==> src/rtl/sram_access_sequencer_if.sv <==
// Request and array-drive bundle between the controller front end and the SRAM access sequencer.
// The sequencer uses the slave modport; the front end / array side uses master.
interface sram_access_sequencer_if #(
  parameter int ROWS   = 16,
  parameter int ADDR_W = 4,
  parameter int COLS   = 8
);
  logic              req_valid;
  logic              req_ready;
  logic              req_we;
  logic [ADDR_W-1:0] req_addr;
  logic [COLS-1:0]   req_wdata;
  logic              precharge_en;
  logic [ROWS-1:0]   wl;
  logic              bl_drive_en;
  logic [COLS-1:0]   bl;
  logic [COLS-1:0]   blb;
  logic              sense_en;
  logic              done;
  logic              err;

  modport master (
    output req_valid, req_we, req_addr, req_wdata,
    input  req_ready, precharge_en, wl, bl_drive_en, bl, blb, sense_en, done, err
  );

  modport slave (
    input  req_valid, req_we, req_addr, req_wdata,
    output req_ready, precharge_en, wl, bl_drive_en, bl, blb, sense_en, done, err
  );
endinterface

==> src/rtl/sram_access_sequencer.sv <==
// Sequences one SRAM read/write through precharge, wordline-active and recovery phases.
// Array drive outputs are registered from the current phase, so they trail the state by one cycle.
module sram_access_sequencer #(
  parameter int ROWS       = 16,
  parameter int ADDR_W     = 4,
  parameter int COLS       = 8,
  parameter int PRE_CYCLES = 2,
  parameter int WL_CYCLES  = 3,
  parameter int REC_CYCLES = 1
) (
  input  logic                    clk,
  input  logic                    rst,
  sram_access_sequencer_if.slave  bus
);
  localparam int MAX_AB = (PRE_CYCLES > WL_CYCLES) ? PRE_CYCLES : WL_CYCLES;
  localparam int MAX_PH = (MAX_AB > REC_CYCLES) ? MAX_AB : REC_CYCLES;
  localparam int CW     = $clog2(MAX_PH) + 1;

  localparam logic [2:0] S_IDLE = 3'd0;
  localparam logic [2:0] S_PRE  = 3'd1;
  localparam logic [2:0] S_ACT  = 3'd2;
  localparam logic [2:0] S_REC  = 3'd3;
  localparam logic [2:0] S_DONE = 3'd4;

  localparam logic [CW-1:0]     LAST_PRE = CW'(PRE_CYCLES - 1);
  localparam logic [CW-1:0]     LAST_WL  = CW'(WL_CYCLES - 1);
  localparam logic [CW-1:0]     LAST_REC = CW'(REC_CYCLES - 1);
  localparam logic [ADDR_W:0]   ROWS_LIM = (ADDR_W+1)'(ROWS);
  localparam logic [ROWS-1:0]   WL_ONE   = {{(ROWS-1){1'b0}}, 1'b1};

  logic [2:0]        state, state_next;
  logic [CW-1:0]     cnt, cnt_next;
  logic              lat_we;
  logic [ADDR_W-1:0] lat_addr;
  logic [COLS-1:0]   lat_wdata;
  logic              accept, in_range;

  logic              ready_q, pre_q, bde_q, sense_q, done_q, err_q;
  logic [ROWS-1:0]   wl_q;
  logic [COLS-1:0]   bl_q, blb_q;

  logic              ready_d, pre_d, bde_d, sense_d, done_d, err_d;
  logic [ROWS-1:0]   wl_d;
  logic [COLS-1:0]   bl_d, blb_d;

  assign accept   = bus.req_valid && ready_q && (state == S_IDLE);
  assign in_range = ({1'b0, lat_addr} < ROWS_LIM);

  // Phase sequencing; the counter restarts at zero on every state entry.
  always_comb begin
    state_next = state;
    cnt_next   = cnt + {{(CW-1){1'b0}}, 1'b1};
    case (state)
      S_IDLE: begin
        cnt_next = {CW{1'b0}};
        if (accept) state_next = S_PRE;
        else        state_next = S_IDLE;
      end
      S_PRE: begin
        if (cnt == LAST_PRE) begin
          state_next = S_ACT;
          cnt_next   = {CW{1'b0}};
        end else begin
          state_next = S_PRE;
        end
      end
      S_ACT: begin
        if (cnt == LAST_WL) begin
          state_next = S_REC;
          cnt_next   = {CW{1'b0}};
        end else begin
          state_next = S_ACT;
        end
      end
      S_REC: begin
        if (cnt == LAST_REC) begin
          state_next = S_DONE;
          cnt_next   = {CW{1'b0}};
        end else begin
          state_next = S_REC;
        end
      end
      S_DONE: begin
        state_next = S_IDLE;
        cnt_next   = {CW{1'b0}};
      end
      default: begin
        state_next = S_IDLE;
        cnt_next   = {CW{1'b0}};
      end
    endcase
  end

  // State, phase counter and the request captured at acceptance.
  always_ff @(posedge clk or posedge rst) begin
    if (rst) begin
      state     <= S_IDLE;
      cnt       <= {CW{1'b0}};
      lat_we    <= 1'b0;
      lat_addr  <= {ADDR_W{1'b0}};
      lat_wdata <= {COLS{1'b0}};
    end else begin
      state <= state_next;
      cnt   <= cnt_next;
      if (accept) begin
        lat_we    <= bus.req_we;
        lat_addr  <= bus.req_addr;
        lat_wdata <= bus.req_wdata;
      end else begin
        lat_we    <= lat_we;
        lat_addr  <= lat_addr;
        lat_wdata <= lat_wdata;
      end
    end
  end

  // Array drive decode; an out-of-range row runs the timing with every strobe suppressed.
  always_comb begin
    ready_d = (state_next == S_IDLE);
    pre_d   = 1'b0;
    bde_d   = 1'b0;
    sense_d = 1'b0;
    done_d  = 1'b0;
    err_d   = 1'b0;
    wl_d    = {ROWS{1'b0}};
    bl_d    = {COLS{1'b0}};
    blb_d   = {COLS{1'b0}};
    case (state)
      S_PRE: pre_d = 1'b1;
      S_ACT: begin
        if (in_range) begin
          wl_d = WL_ONE << lat_addr;
          if (lat_we) begin
            bde_d = 1'b1;
            bl_d  = lat_wdata;
            blb_d = ~lat_wdata;
          end else begin
            sense_d = (cnt == LAST_WL);
          end
        end else begin
          wl_d = {ROWS{1'b0}};
        end
      end
      S_DONE: begin
        done_d = 1'b1;
        err_d  = ~in_range;
      end
      default: begin
        pre_d = 1'b0;
      end
    endcase
  end

  // Output registers.
  always_ff @(posedge clk or posedge rst) begin
    if (rst) begin
      ready_q <= 1'b1;
      pre_q   <= 1'b0;
      bde_q   <= 1'b0;
      sense_q <= 1'b0;
      done_q  <= 1'b0;
      err_q   <= 1'b0;
      wl_q    <= {ROWS{1'b0}};
      bl_q    <= {COLS{1'b0}};
      blb_q   <= {COLS{1'b0}};
    end else begin
      ready_q <= ready_d;
      pre_q   <= pre_d;
      bde_q   <= bde_d;
      sense_q <= sense_d;
      done_q  <= done_d;
      err_q   <= err_d;
      wl_q    <= wl_d;
      bl_q    <= bl_d;
      blb_q   <= blb_d;
    end
  end

  assign bus.req_ready    = ready_q;
  assign bus.precharge_en = pre_q;
  assign bus.wl           = wl_q;
  assign bus.bl_drive_en  = bde_q;
  assign bus.bl           = bl_q;
  assign bus.blb          = blb_q;
  assign bus.sense_en     = sense_q;
  assign bus.done         = done_q;
  assign bus.err          = err_q;
endmodule

==> src/flat_wrapper.sv <==
// flat-port wrapper written by rule: the top's interface ports become plain ports
module sram_access_sequencer_flat 
#(
  parameter int ROWS       = 16,
  parameter int ADDR_W     = 4,
  parameter int COLS       = 8,
  parameter int PRE_CYCLES = 2,
  parameter int WL_CYCLES  = 3,
  parameter int REC_CYCLES = 1
)
  (clk, rst, bus_req_valid, bus_req_we, bus_req_addr, bus_req_wdata, bus_req_ready, bus_precharge_en, bus_wl, bus_bl_drive_en, bus_bl, bus_blb, bus_sense_en, bus_done, bus_err);
  sram_access_sequencer_if #(.ROWS(ROWS), .ADDR_W(ADDR_W), .COLS(COLS)) bus_i ();
  input  logic clk;
  input  logic rst;
  input wire logic [$bits(bus_i.req_valid)-1:0] bus_req_valid;
  input wire logic [$bits(bus_i.req_we)-1:0] bus_req_we;
  input wire logic [$bits(bus_i.req_addr)-1:0] bus_req_addr;
  input wire logic [$bits(bus_i.req_wdata)-1:0] bus_req_wdata;
  output wire logic [$bits(bus_i.req_ready)-1:0] bus_req_ready;
  output wire logic [$bits(bus_i.precharge_en)-1:0] bus_precharge_en;
  output wire logic [$bits(bus_i.wl)-1:0] bus_wl;
  output wire logic [$bits(bus_i.bl_drive_en)-1:0] bus_bl_drive_en;
  output wire logic [$bits(bus_i.bl)-1:0] bus_bl;
  output wire logic [$bits(bus_i.blb)-1:0] bus_blb;
  output wire logic [$bits(bus_i.sense_en)-1:0] bus_sense_en;
  output wire logic [$bits(bus_i.done)-1:0] bus_done;
  output wire logic [$bits(bus_i.err)-1:0] bus_err;
  assign bus_i.req_valid = bus_req_valid;
  assign bus_i.req_we = bus_req_we;
  assign bus_i.req_addr = bus_req_addr;
  assign bus_i.req_wdata = bus_req_wdata;
  assign bus_req_ready = bus_i.req_ready;
  assign bus_precharge_en = bus_i.precharge_en;
  assign bus_wl = bus_i.wl;
  assign bus_bl_drive_en = bus_i.bl_drive_en;
  assign bus_bl = bus_i.bl;
  assign bus_blb = bus_i.blb;
  assign bus_sense_en = bus_i.sense_en;
  assign bus_done = bus_i.done;
  assign bus_err = bus_i.err;
  sram_access_sequencer #(.ROWS(ROWS), .ADDR_W(ADDR_W), .COLS(COLS), .PRE_CYCLES(PRE_CYCLES), .WL_CYCLES(WL_CYCLES), .REC_CYCLES(REC_CYCLES)) u_core (.clk(clk), .rst(rst), .bus(bus_i));
endmodule
==> config.mk <==
export PLATFORM = asap7
export DESIGN_NAME = sram_access_sequencer_flat
export DESIGN_NICKNAME = d
export VERILOG_FILES = /design/src/rtl/sram_access_sequencer_if.sv /design/src/rtl/sram_access_sequencer.sv /design/src/flat_wrapper.sv
export SDC_FILE = /design/constraint.sdc
export NUM_CORES = 1
export LEC_CHECK = 0
export CAP_MARGIN = 30
export CORE_MARGIN = 0.75
export CORE_UTILIZATION = 45
export CORNER = WC
export DETAILED_ROUTE_END_ITERATION = 8
export DONT_BUFFER_PORTS = 1
export GPL_TIMING_DRIVEN = 0
export HOLD_SLACK_MARGIN = 5.0
export PLACE_DENSITY = 0.68
export SETUP_SLACK_MARGIN = 5.0
export SYNTH_ARGS = -nofsm -noshare
export SYNTH_HDL_FRONTEND = slang
export SYNTH_SLANG_ARGS = --single-unit
==> constraint.sdc <==
# times in ps, capacitances in fF
create_clock -name clk -period 580 [get_ports clk]
set_input_delay 116 -clock clk [delete_from_list [all_inputs] [get_ports clk]]
set_output_delay 116 -clock clk [all_outputs]
set_load 2 [all_outputs]
==> summary.md, run 1 <==
| Metric | Value |
|---|---|
| DR vias | `1908` |
| Slowest CP cell | `DFFASRHQNx1` |
| Most common cell in the netlist | `DFFASRHQNx1` |
| Hpwl dp | `365.2 um` |
| Drt wl/cell | `roughly 1.4 um` |
| Worst slew margin | `57.94%` |
| CTS Buffer Depth | `2` |
| CTS H-tree depth | `2` |
| Iteration-0 DRC Markers | `21` |
| Async set-reset flop share out of synthesis | `100.0%` |
| Setup TNS | `0 ps` |
| Yosys Warn Count | `1` |
| CP delay by family, top | `simple AND/OR/NAND/NOR gates` |
| #FFs+latches synth | `56` |
| CTS sink cnt | `56` |
| Worst setup SP type | `register` |
| Cell breakdown of the critical path | `BUFx6f -> OR3x1 -> OR2x2 -> BUFx12f -> INVx11 -> AND2x4` |
| Vias in the first global route | `1823` |
| DR WL M4 | `~40 um` |
| Delay of the slowest cell on the worst path | `119 ps` |
| Fillers | `404` |
| Cells after Synth | `218` |
| # DRC | `0` |
| RR Endpoint | `u_core.bus.blb[5]` |
| Crit Path Max Fanout | `10` |
| CTS tree | `built` |
| Number of placement rows | `32` |
| Buffers and inverters on the worst path | `3` |
| Tcrit/Tclk final | `a little under two thirds` |
| R2R depth | `6` |
| Ys flop type | `DFFASRHQNx1` |
| First-pass iteration count of the detailed router | `2` |
| R2R Path Start | `u_core.state[1]` |
| Clock insertion delay at the later pin of the skew report | `between 80 and 90 ps` |
| Full die area | `106.2 um^2` |
| RSZ-0062 raised after global routing | `false` |
| CTS Root Cell | `BUFx2` |
| Crit path DAT | `431 ps` |
| M3 wire length | `about 240 um` |
| Setup crit end kind | `register` |
| Syn Std Cell Area | `34.89 um^2` |
| Cts bufs inserted | `5` |
| Synth top cells by count | `DFFASRHQNx1, INVx1, OA21x2` |
| Count of different cell masters after synthesis | `25` |
| Synth area leaders | `DFFASRHQNx1, INVx1, OA21x2` |
| LEAKAGE | `approximately 0.35 uW` |
| Final min period | `about 370 ps` |
| Critical path required time | `641 ps` |
| I/O pin cnt | `54` |
| NumNets Final | `297` |
| Post_cts resized | `0` |
| Worst Tran Pin Value | `134.6 ps` |
| Total routed wirelength | `about 490 um` |
| Core ar. | `approximately 76 um^2` |
| IO Port Bufs | `0` |
| Post-route ant nets | `0` |
| Maximum VDD drop | `~2300 uV` |
| Hold_ws | `11.91 ps` |
| Die width | `10.31 um` |
| Largest net degree at the start of global routing | `30` |
| Postcts setup bufs | `0` |
| Slew Limit Fails | `0` |
| Post-synth top area cell | `DFFASRHQNx1` |
| Synth top area share | `60.84%` |
| Min-delay worst type | `in -> async` |
| Starting density of the core | `46.16%` |
| Hold Buf Count CTS | `0` |
| Total track usage | `5.795%` |
| Final Total Pwr | `310.0 uW` |
| Fmax | `2705 MHz` |
| Worst-path clk slew | `a little under 80 ps` |
| Die height | `slightly above 10 um` |
| Clock Skew | `10.11 ps` |
| DRT M2 WL | `178 um` |
| Vias per Instance | `5.514` |
| R2r setup slk | `210 ps` |
| Synth-to-Final Area Change | `15.04%` |
| Fin. Hold Viols | `0` |
| Pwr Density | `7723 mW/mm^2` |
| Ant diodes | `0` |
| Mean area per synthesized cell | `0.1600 um^2` |
| Register area share after synthesis | `between 60% and 70%` |
| GRT overflow | `0` |
| Setup violators final | `0` |
| Share of layout cells above drive strength 1 | `19.86%` |
| Max cap viols | `0` |
| First-pass GRT wire length | `813 um` |
| Status | `completed` |
| GPL Wtd Cong | `0.5016` |
| CP Class | `reg -> reg` |
==> final cells by class <==
class	instances	area (um^2)	share of cell area, %
tap	64	1.866	4.649
inverter	49	2.318	5.776
timing repair buffer	1	0.3208	0.7991
buffer	13	1.560	3.887
tie	57	2.493	6.211
multi-input combinational	98	9.725	24.23
sequential	56	21.23	52.89
clock buffer	6	0.4374	1.090
clock inverter	2	0.1895	0.4722
==> worst max-delay path by stage <==
stage / from / cells after the start / slack [ps] / to
after floorplan: rst / 1 / 120 / u_core.bus.req_ready
after global placement: rst / 1 / 42 / u_core.bus.req_ready
after detailed placement: u_core.state[1] / 6 / 227 / u_core.bus.blb[3]
after CTS: u_core.state[1] / 6 / 213 / u_core.bus.blb[5]
after global routing: u_core.state[0] / 6 / 201 / u_core.lat_wdata[6]
final: u_core.state[1] / 6 / 210 / u_core.bus.blb[5]
==> layer usage <==
layer	track usage (%)	share of wire, %	vias to the layer above
M4	2.509	8.2	37
M7	0	0	-
M3	11.53	48	84
M2	11.60	37	1049
M1	-	-	736
M6	0	0	0
M5	2.891	6.2	2
==> cells in the final DEF, fill, tap and decap left out, types with 2 or more instances in the layout <==
| master | Yosys | final |
|---|---|---|
| TIEHIx1 | 1 | 56 |
| BUFx6f | 3 | 3 |
| OR4x1 | 2 | 2 |
| OR2x2 | 4 | 4 |
| OR3x1 | 7 | 7 |
| NOR2x1 | 13 | 13 |
| OAI21x1 | 3 | 3 |
| INVx1 | 48 | 47 |
| AND5x1 | 2 | 2 |
| AND3x1 | 12 | 12 |
| NAND2x1 | 14 | 14 |
| OA211x2 | 2 | 2 |
| BUFx12f | 2 | 2 |
| DFFASRHQNx1 | 56 | 56 |
| BUFx2 | 7 | 13 |
| AND4x1 | 11 | 11 |
| AND2x4 | 8 | 8 |
| OA21x2 | 16 | 16 |
==> registers in the layout, indices dropped and copies added, names as in the netlist <==
name,flops
u_core.cnt,3
u_core.bus.precharge_en,1
u_core.bus.wl,16
u_core.bus.req_ready,1
u_core.bus.bl_drive_en,1
u_core.state,3
u_core.bus.bl,8
u_core.lat_addr,4
u_core.bus.done,1
u_core.bus.sense_en,1
u_core.lat_we,1
u_core.bus.blb,8
u_core.lat_wdata,8
==> metrics by stage <==
step / area, um^2 / util [%] / instances / worst slack [ps]
floorplan: 37.30 / - / 273 / 120.3
global placement: 39.16 / 51.81 / 337 / 41.51
detailed placement: 39.51 / 52.28 / 338 / 227.4
CTS: 40.14 / 53.11 / 346 / 213.1
global route: 40.14 / 53.11 / 346 / 201.3
finish: 40.14 / 53.11 / 346 / 210.3
==> power by group <==
| group | total [uW] | switching [uW] | internal (uW) |
|---|---|---|---|
| Sequential | 134 | 17.3 | 116 |
| Combinational | 139 | 77.5 | 61.0 |
| Clock | 37.6 | 27.5 | 10.1 |
| Total | 310 | 122 | 187 |
==> cell families after synthesis <==
logic type | after synthesis | synth area share, %
AO/OA/AOI/OAI | 23 | 6.937
buffers and inverters | 62 | 11.03
flip-flops | 56 | 60.84
other | 2 | 0.2507
AND/OR/NAND/NOR | 75 | 20.94
Power figures use the tool's default switching activity.
==> inputs of run 2 (changes only) <==
- PLACE_DENSITY: 0.68 -> 0.7
- clock period: 580 -> 310 ps (I/O delays scaled with it)
==> summary.md, run 2 (same netlist as run 1, synthesis figures left out) <==
| Metric | Value |
|---|---|
| CTS Root Cell | `BUFx2` |
| Post-Place Cells | `338 (unchanged)` |
| First-pass iteration count of the detailed router | `3 (+1)` |
| Status | `complete, but fails checks` |
| Util after Layout | `57.99% (+4.9 points)` |
| GPL Wtd Cong | `0.5404 (+7.7%)` |
| Cell breakdown of the critical path | `BUFx6f -> OR3x1 -> OR2x2 -> BUFx12f -> INVx11 -> AND2x4` |
| Core ar. | `75.58 um^2 (unchanged)` |
| CTS Buffer Depth | `2 (unchanged)` |
| Area of the multi-input gates | `10.07 um^2 (+3.6%)` |
| Final Instance Count excl. Fillers | `383 (+11%)` |
| Clock Skew | `10.48 ps (+0.3710 ps)` |
| LEAKAGE | `0.4133 uW (+19%)` |
| Share of layout cells above drive strength 1 | `31.97% (+12 points)` |
| GRT overflow | `0 (unchanged)` |
| Total routed wirelength | `547 um (+13%)` |
| DR vias | `2101 (+10%)` |
| Clock insertion delay at the later pin of the skew report | `85 ps (-2 ps)` |
| R2R Path Start | `u_core.state[1]` |
| R2r setup slk | `-51 ps (-261 ps)` |
| Hpwl dp | `392.7 um (+7.5%)` |
| First-pass GRT wire length | `914 um (+12%)` |
| Final min period | `360.7 ps (-9.008 ps)` |
| Ant diodes | `0 (unchanged)` |
| Largest net degree at the start of global routing | `31 (+3.3%)` |
| Fillers | `415 (+2.7%)` |
| Slew Limit Fails | `0 (unchanged)` |
| Buffers and inverters on the worst path | `3 (unchanged)` |
| Iteration-0 DRC Markers | `51 (+140%)` |
| Post-route ant nets | `0 (unchanged)` |
| Worst setup SP type | `register` |
| R2R depth | `6 (unchanged)` |
| Slowest CP cell | `DFFASRHQNx1` |
| CTS H-tree depth | `2 (unchanged)` |
| Delay of the slowest cell on the worst path | `118 ps (about the same)` |
| Most frequent cells in the layout | `DFFASRHQNx1, TIEHIx1, INVx1` |
| Fin. Hold Viols | `0 (unchanged)` |
| Vias per Instance | `5.486 (-0.52%)` |
| Crit path DAT | `419 ps (-12 ps)` |
| Full die area | `106.2 um^2 (unchanged)` |
| Post-route setup slack | `-50.69 ps (-261.0 ps)` |
| RR Endpoint | `u_core.bus.blb[3]` |
| CTS sink cnt | `56 (unchanged)` |
| DR WL M4 | `35 um (-13%)` |
| Crit Path Max Fanout | `6 (-4)` |
| Beginning of the worst hold path | `bus_req_addr[1]` |
| I/O pin cnt | `54 (unchanged)` |
| Worst-path clk slew | `69 ps (-7 ps)` |
| Setup violators final | `50 (+50)` |
| Cts bufs inserted | `5 (unchanged)` |
| CP Class | `reg -> reg` |
| NumNets Final | `336 (+13%)` |
| Max cap viols | `0 (unchanged)` |
| Setup crit end kind | `register` |
| CP delay by family, top | `simple AND/OR/NAND/NOR gates` |
| Min-delay worst type | `in -> reg` |
| Hold_ws | `20.56 ps (+8.655 ps)` |
| Die width | `10.31 um (unchanged)` |
| Violated checks | `setup timing` |
| Worst slew margin | `46.36% (-12 points)` |
| CTS tree | `built` |
| Worst Tran Pin Value | `171.6 ps (+37.05 ps)` |
| Worst hold path depth | `3` |
| Fmax | `2772 MHz (+2.5%)` |
| Synth-to-Final Area Change | `25.62%` |
| Total track usage | `6.630% (+0.83 points)` |
| Vias in the first global route | `2040 (+12%)` |
| Starting density of the core | `46.16% (unchanged)` |
| Maximum VDD drop | `3508 uV (+55%)` |
| Critical path required time | `368 ps (-273 ps)` |
| Tcrit/Tclk final | `116.4% (+53 points)` |
| DRT M2 WL | `178 um (unchanged)` |
| M3 wire length | `305 um (+30%)` |
| Number of placement rows | `32 (unchanged)` |
| Hold path endpoint | `u_core.lat_addr[1]` |
| Max reg flops | `16 (unchanged)` |
| RSZ-0062 raised after global routing | `true` |
| Drt wl/cell | `1.428 um (+1.9%)` |
| # DRC | `0 (unchanged)` |
| Pwr Density | `14140 mW/mm^2 (+83%)` |
| Sequential cell area | `21.23 um^2 (unchanged)` |
| Die height | `10.31 um (unchanged)` |
| IO Port Bufs | `0 (unchanged)` |
run 2: cell count changes in the layout (fill, tap and decap cells not counted), sizes merged:
cell	change
BUF	+37
run 2: cell type report:
cell class	instances	area share (%)
clock buffers	5	0.8317
flip-flops and latches	56	48.44
tie cells	57	5.689
clock inverters	1	0.1663
inverters	49	5.522
plain buffers	13	3.693
multi-input cells	98	22.99
well taps	64	4.258
repair inverters	1	0.3327
repair buffers	39	8.084
run 2: repair_timing:
item,in CTS,in global routing
setup buffers,7,3
hold buffers,26,0
pin swaps,1,3
endpoints found under the setup margin,51,52
hold endpoints to repair,39,0
gates resized for setup,13,13
gates cloned,1,2
run 2: per-stage QoR:
stage	area, um^2	worst slack, ps	power (uW)	setup TNS (ps)
floorplan	37.41	-26.22	490.8	-499.9
global placement	39.28	-42.97	513.5	-1165
detailed placement	39.61	-42.40	519.2	-1261
CTS	43.10	-44.19	603.6	-1514
global route	43.83	-53.26	646.3	-1923
finish	43.83	-50.69	619.7	-1604
run 2: worst max path at each step:
stage / slack [ps] / endpoint / cells after the start / startpoint
floorplan: -26 / u_core.bus.blb[0] / 6 / u_core.state[1]
global placement: -43 / u_core.lat_wdata[3] / 6 / u_core.state[0]
detailed placement: -42 / u_core.bus.blb[5] / 6 / u_core.state[1]
CTS: -44 / u_core.bus.blb[3] / 6 / u_core.state[1]
global route: -53 / u_core.bus.blb[3] / 6 / u_core.state[1]
finish: -51 / u_core.bus.blb[3] / 6 / u_core.state[1]
run 2: tightest hold or removal path, stage by stage:
cell,delay (ps)
BUFx2,23
OR2x2,34
OA21x2,24
run 2: report_power, final:
part / internal, uW / switching [uW] / leakage (uW)
Clock: 14.3 / 46.3 / 0.00578
Combinational: 145 / 162 / 0.289
Sequential: 217 / 34.6 / 0.119
run 2: per-layer routing:
metal | share of wire (%) | up-vias | GRT usage, %
M7 | 0 | - | 0
M6 | 0 | 0 | 0
M5 | 5.1 | 0 | 3.047
M4 | 6.4 | 39 | 1.685
M3 | 56 | 104 | 14.59
M2 | 33 | 1146 | 12.92
M1 | - | 812 | -
==> inputs of run 3 (changes only) <==
==> constraint.sdc (replaced) <==
# times in ps, capacitances in fF
create_clock -name clk -period 310 [get_ports clk]
set_input_delay 15.5 -clock clk [delete_from_list [all_inputs] [get_ports clk]]
set_output_delay 15.5 -clock clk [all_outputs]
set_load 2 [all_outputs]
==> summary.md, run 3 (same netlist as run 1, synthesis figures left out) <==
| Metric | Value |
|---|---|
| DR WL M4 | `38 um (+8.6%)` |
| Clock power frac | `9.8% (about the same)` |
| GPL Wtd Cong | `0.5404 (unchanged)` |
| Vias per Instance | `5.417 (-1.2%)` |
| NumNets Final | `363 (+8.0%)` |
| Clock Skew | `10.21 ps (-0.2756 ps)` |
| Min-delay worst type | `in -> reg` |
| Final Instance Count excl. Fillers | `410 (+7.0%)` |
| Int Power | `377.7 uW (+0.33%)` |
| Ant diodes | `0 (unchanged)` |
| Drt wl/cell | `1.380 um (-3.3%)` |
| RSZ-0062 raised after global routing | `true` |
| CP delay by family, top | `simple AND/OR/NAND/NOR gates` |
| Post-route setup slack | `-47.69 ps (+2.998 ps)` |
| Most frequent cells in the layout | `BUFx2, DFFASRHQNx1, TIEHIx1` |
| Total routed wirelength | `566 um (+3.5%)` |
| Hpwl dp | `392.7 um (unchanged)` |
| Share of layout cells above drive strength 1 | `36.71% (+4.7 points)` |
| Final Total Pwr | `620.8 uW (+0.18%)` |
| Sw Pwr | `242.6 uW (about the same)` |
| Iteration-0 DRC Markers | `59 (+16%)` |
| Worst setup SP type | `register` |
| Critical path required time | `368 ps (about the same)` |
| Fillers | `409 (-1.4%)` |
| GRT overflow | `0 (unchanged)` |
| CTS H-tree depth | `2 (unchanged)` |
| Util after Layout | `60.44% (+2.4 points)` |
| M3 wire length | `314 um (+3.0%)` |
| Final min period | `357.7 ps (-2.998 ps)` |
| Share of total power in sequential cells | `40.7% (about the same)` |
| Comb pwr share | `49.6% (about the same)` |
| DR vias | `2221 (+5.7%)` |
| I/O pin cnt | `54 (unchanged)` |
| Hold_ws | `10.55 ps (-10.01 ps)` |
| Sw Share | `39.09% (-0.097 points)` |
| Place WS | `-42.40 ps (unchanged)` |
| Slew Limit Fails | `0 (unchanged)` |
| Vias in the first global route | `2183 (+7.0%)` |
| Core ar. | `75.58 um^2 (unchanged)` |
| Synth-to-Final Area Change | `30.92%` |
| Number of placement rows | `32 (unchanged)` |
| Max reg flops | `16 (unchanged)` |
| Largest net degree at the start of global routing | `31 (unchanged)` |
| Crit Path Max Fanout | `6 (unchanged)` |
| CP Class | `reg -> reg` |
| Cts bufs inserted | `5 (unchanged)` |
| LEAKAGE | `0.4345 uW (+5.1%)` |
| Fin. Hold Viols | `0 (unchanged)` |
| First-pass GRT wire length | `955 um (+4.5%)` |
| Maximum VDD drop | `3517 uV (+0.27%)` |
| Die height | `10.31 um (unchanged)` |
| CTS Buffer Depth | `2 (unchanged)` |
| Worst slew margin | `46.32% (about the same)` |
| IO Port Bufs | `0 (unchanged)` |
| Setup violators final | `50 (unchanged)` |
| Buffers and inverters on the worst path | `3 (unchanged)` |
| Pwr Density | `13590 mW/mm^2 (-3.9%)` |
| Total track usage | `6.876% (+0.25 points)` |
| Worst Tran Pin Value | `171.8 ps (+0.1481 ps)` |
| Post-route ant nets | `0 (unchanged)` |
| Slowest CP cell | `DFFASRHQNx1` |
| Violated checks | `setup timing` |
| Tcrit/Tclk final | `115.4% (-0.97 points)` |
| # DRC | `0 (unchanged)` |
| Starting density of the core | `46.16% (unchanged)` |
| Max cap viols | `0 (unchanged)` |
| Cell breakdown of the critical path | `BUFx6f -> OR3x1 -> OR2x2 -> BUFx12f -> INVx11 -> AND2x4` |
| CTS tree | `built` |
| First-pass iteration count of the detailed router | `2 (-1)` |
| Full die area | `106.2 um^2 (unchanged)` |
| DRT M2 WL | `186 um (+4.5%)` |
| Clock insertion delay at the later pin of the skew report | `85 ps (about the same)` |
| Fmax | `2796 MHz (+0.84%)` |
| Die width | `10.31 um (unchanged)` |
| Status | `complete, but fails checks` |
| CTS Root Cell | `BUFx2` |
| Crit path DAT | `416 ps (-3 ps)` |
| Commonest non-fill, non-tap cell in the layout | `BUFx2` |
| CTS sink cnt | `56 (unchanged)` |
| Setup crit end kind | `register` |
| Delay of the slowest cell on the worst path | `118 ps (about the same)` |
| Worst-path clk slew | `69 ps (about the same)` |
| Post-Place Cells | `338 (unchanged)` |
-- run 3: final timing paths --
path / start / end / slack, ps / depth (start not counted)
max reg2reg: u_core.state[1] / u_core.bus.blb[3] / -48 / 6
max in group asynchronous: rst / u_core.lat_we / 220 / 5
max: u_core.state[1] / u_core.bus.blb[3] / -48 / 6
min reg2reg: u_core.lat_wdata[0] / u_core.bus.bl[0] / 96 / 1
min: bus_req_valid / u_core.lat_wdata[4] / 11 / 6
min in group asynchronous: rst / u_core.bus.blb[5] / 26 / 6
-- run 3: layout make-up --
| type | instances | area, um^2 | area share [%] |
|---|---|---|---|
| Inverter | 49 | 2.362 | 5.171 |
| Buffer | 13 | 1.604 | 3.511 |
| Sequential cell | 56 | 21.23 | 46.47 |
| Timing Repair Buffer | 66 | 5.468 | 11.97 |
| Clock inverter | 1 | 0.07290 | 0.1596 |
| Tie cell | 57 | 2.493 | 5.458 |
| Multi-Input combinational cell | 98 | 10.07 | 22.06 |
| Clock buffer | 5 | 0.3645 | 0.7980 |
| Timing Repair inverter | 1 | 0.1458 | 0.3192 |
| Tap cell | 64 | 1.866 | 4.086 |
-- run 3: power groups by stage --
stage	clock, uW	sequential [uW]	combinational [uW]
after CTS	62.3	252	293
final	60.6	252	308
after global placement	0	255	259
after global routing	66.3	256	325
after detailed placement	0	256	263
after floorplan	0	252	239
-- run 3: through the flow --
stage               setup TNS, ps  instance area [um^2]
global route                -1994                 45.68
global placement            -1165                 39.28
CTS                         -1514                 45.14
detailed placement          -1261                 39.61
finish                      -1639                 45.68
floorplan                  -499.9                 37.41
-- run 3: timing repair --
| item | 4_1_cts | 5_1_grt |
|---|---|---|
| resized for setup | 13 | 6 |
| setup buffers | 7 | 2 |
| setup endpoints to repair | 51 | 52 |
| hold buffers | 54 | 0 |
| gates cloned | 1 | 2 |
| endpoints found under the hold margin | 69 | 0 |
| pin swaps | 1 | 0 |
-- run 3: layer usage --
| metal | global-route usage, % | vias to the layer above | part of all wire, % |
|---|---|---|---|
| M7 | 0 | - | 0 |
| M6 | 0 | 0 | 0 |
| M5 | 2.930 | 0 | 4.8 |
| M4 | 1.723 | 36 | 6.7 |
| M3 | 15.40 | 119 | 55 |
| M2 | 13.31 | 1200 | 33 |
| M1 | - | 866 | - |
-- run 3: worst reg2reg max path, delay by kind of cell, from the launching register on --
| family | cells | stage delay [ps] |
|---|---|---|
| simple gates | 3 | 121 |
| flops | 1 | 118 |
| buf+inv | 3 | 91 |
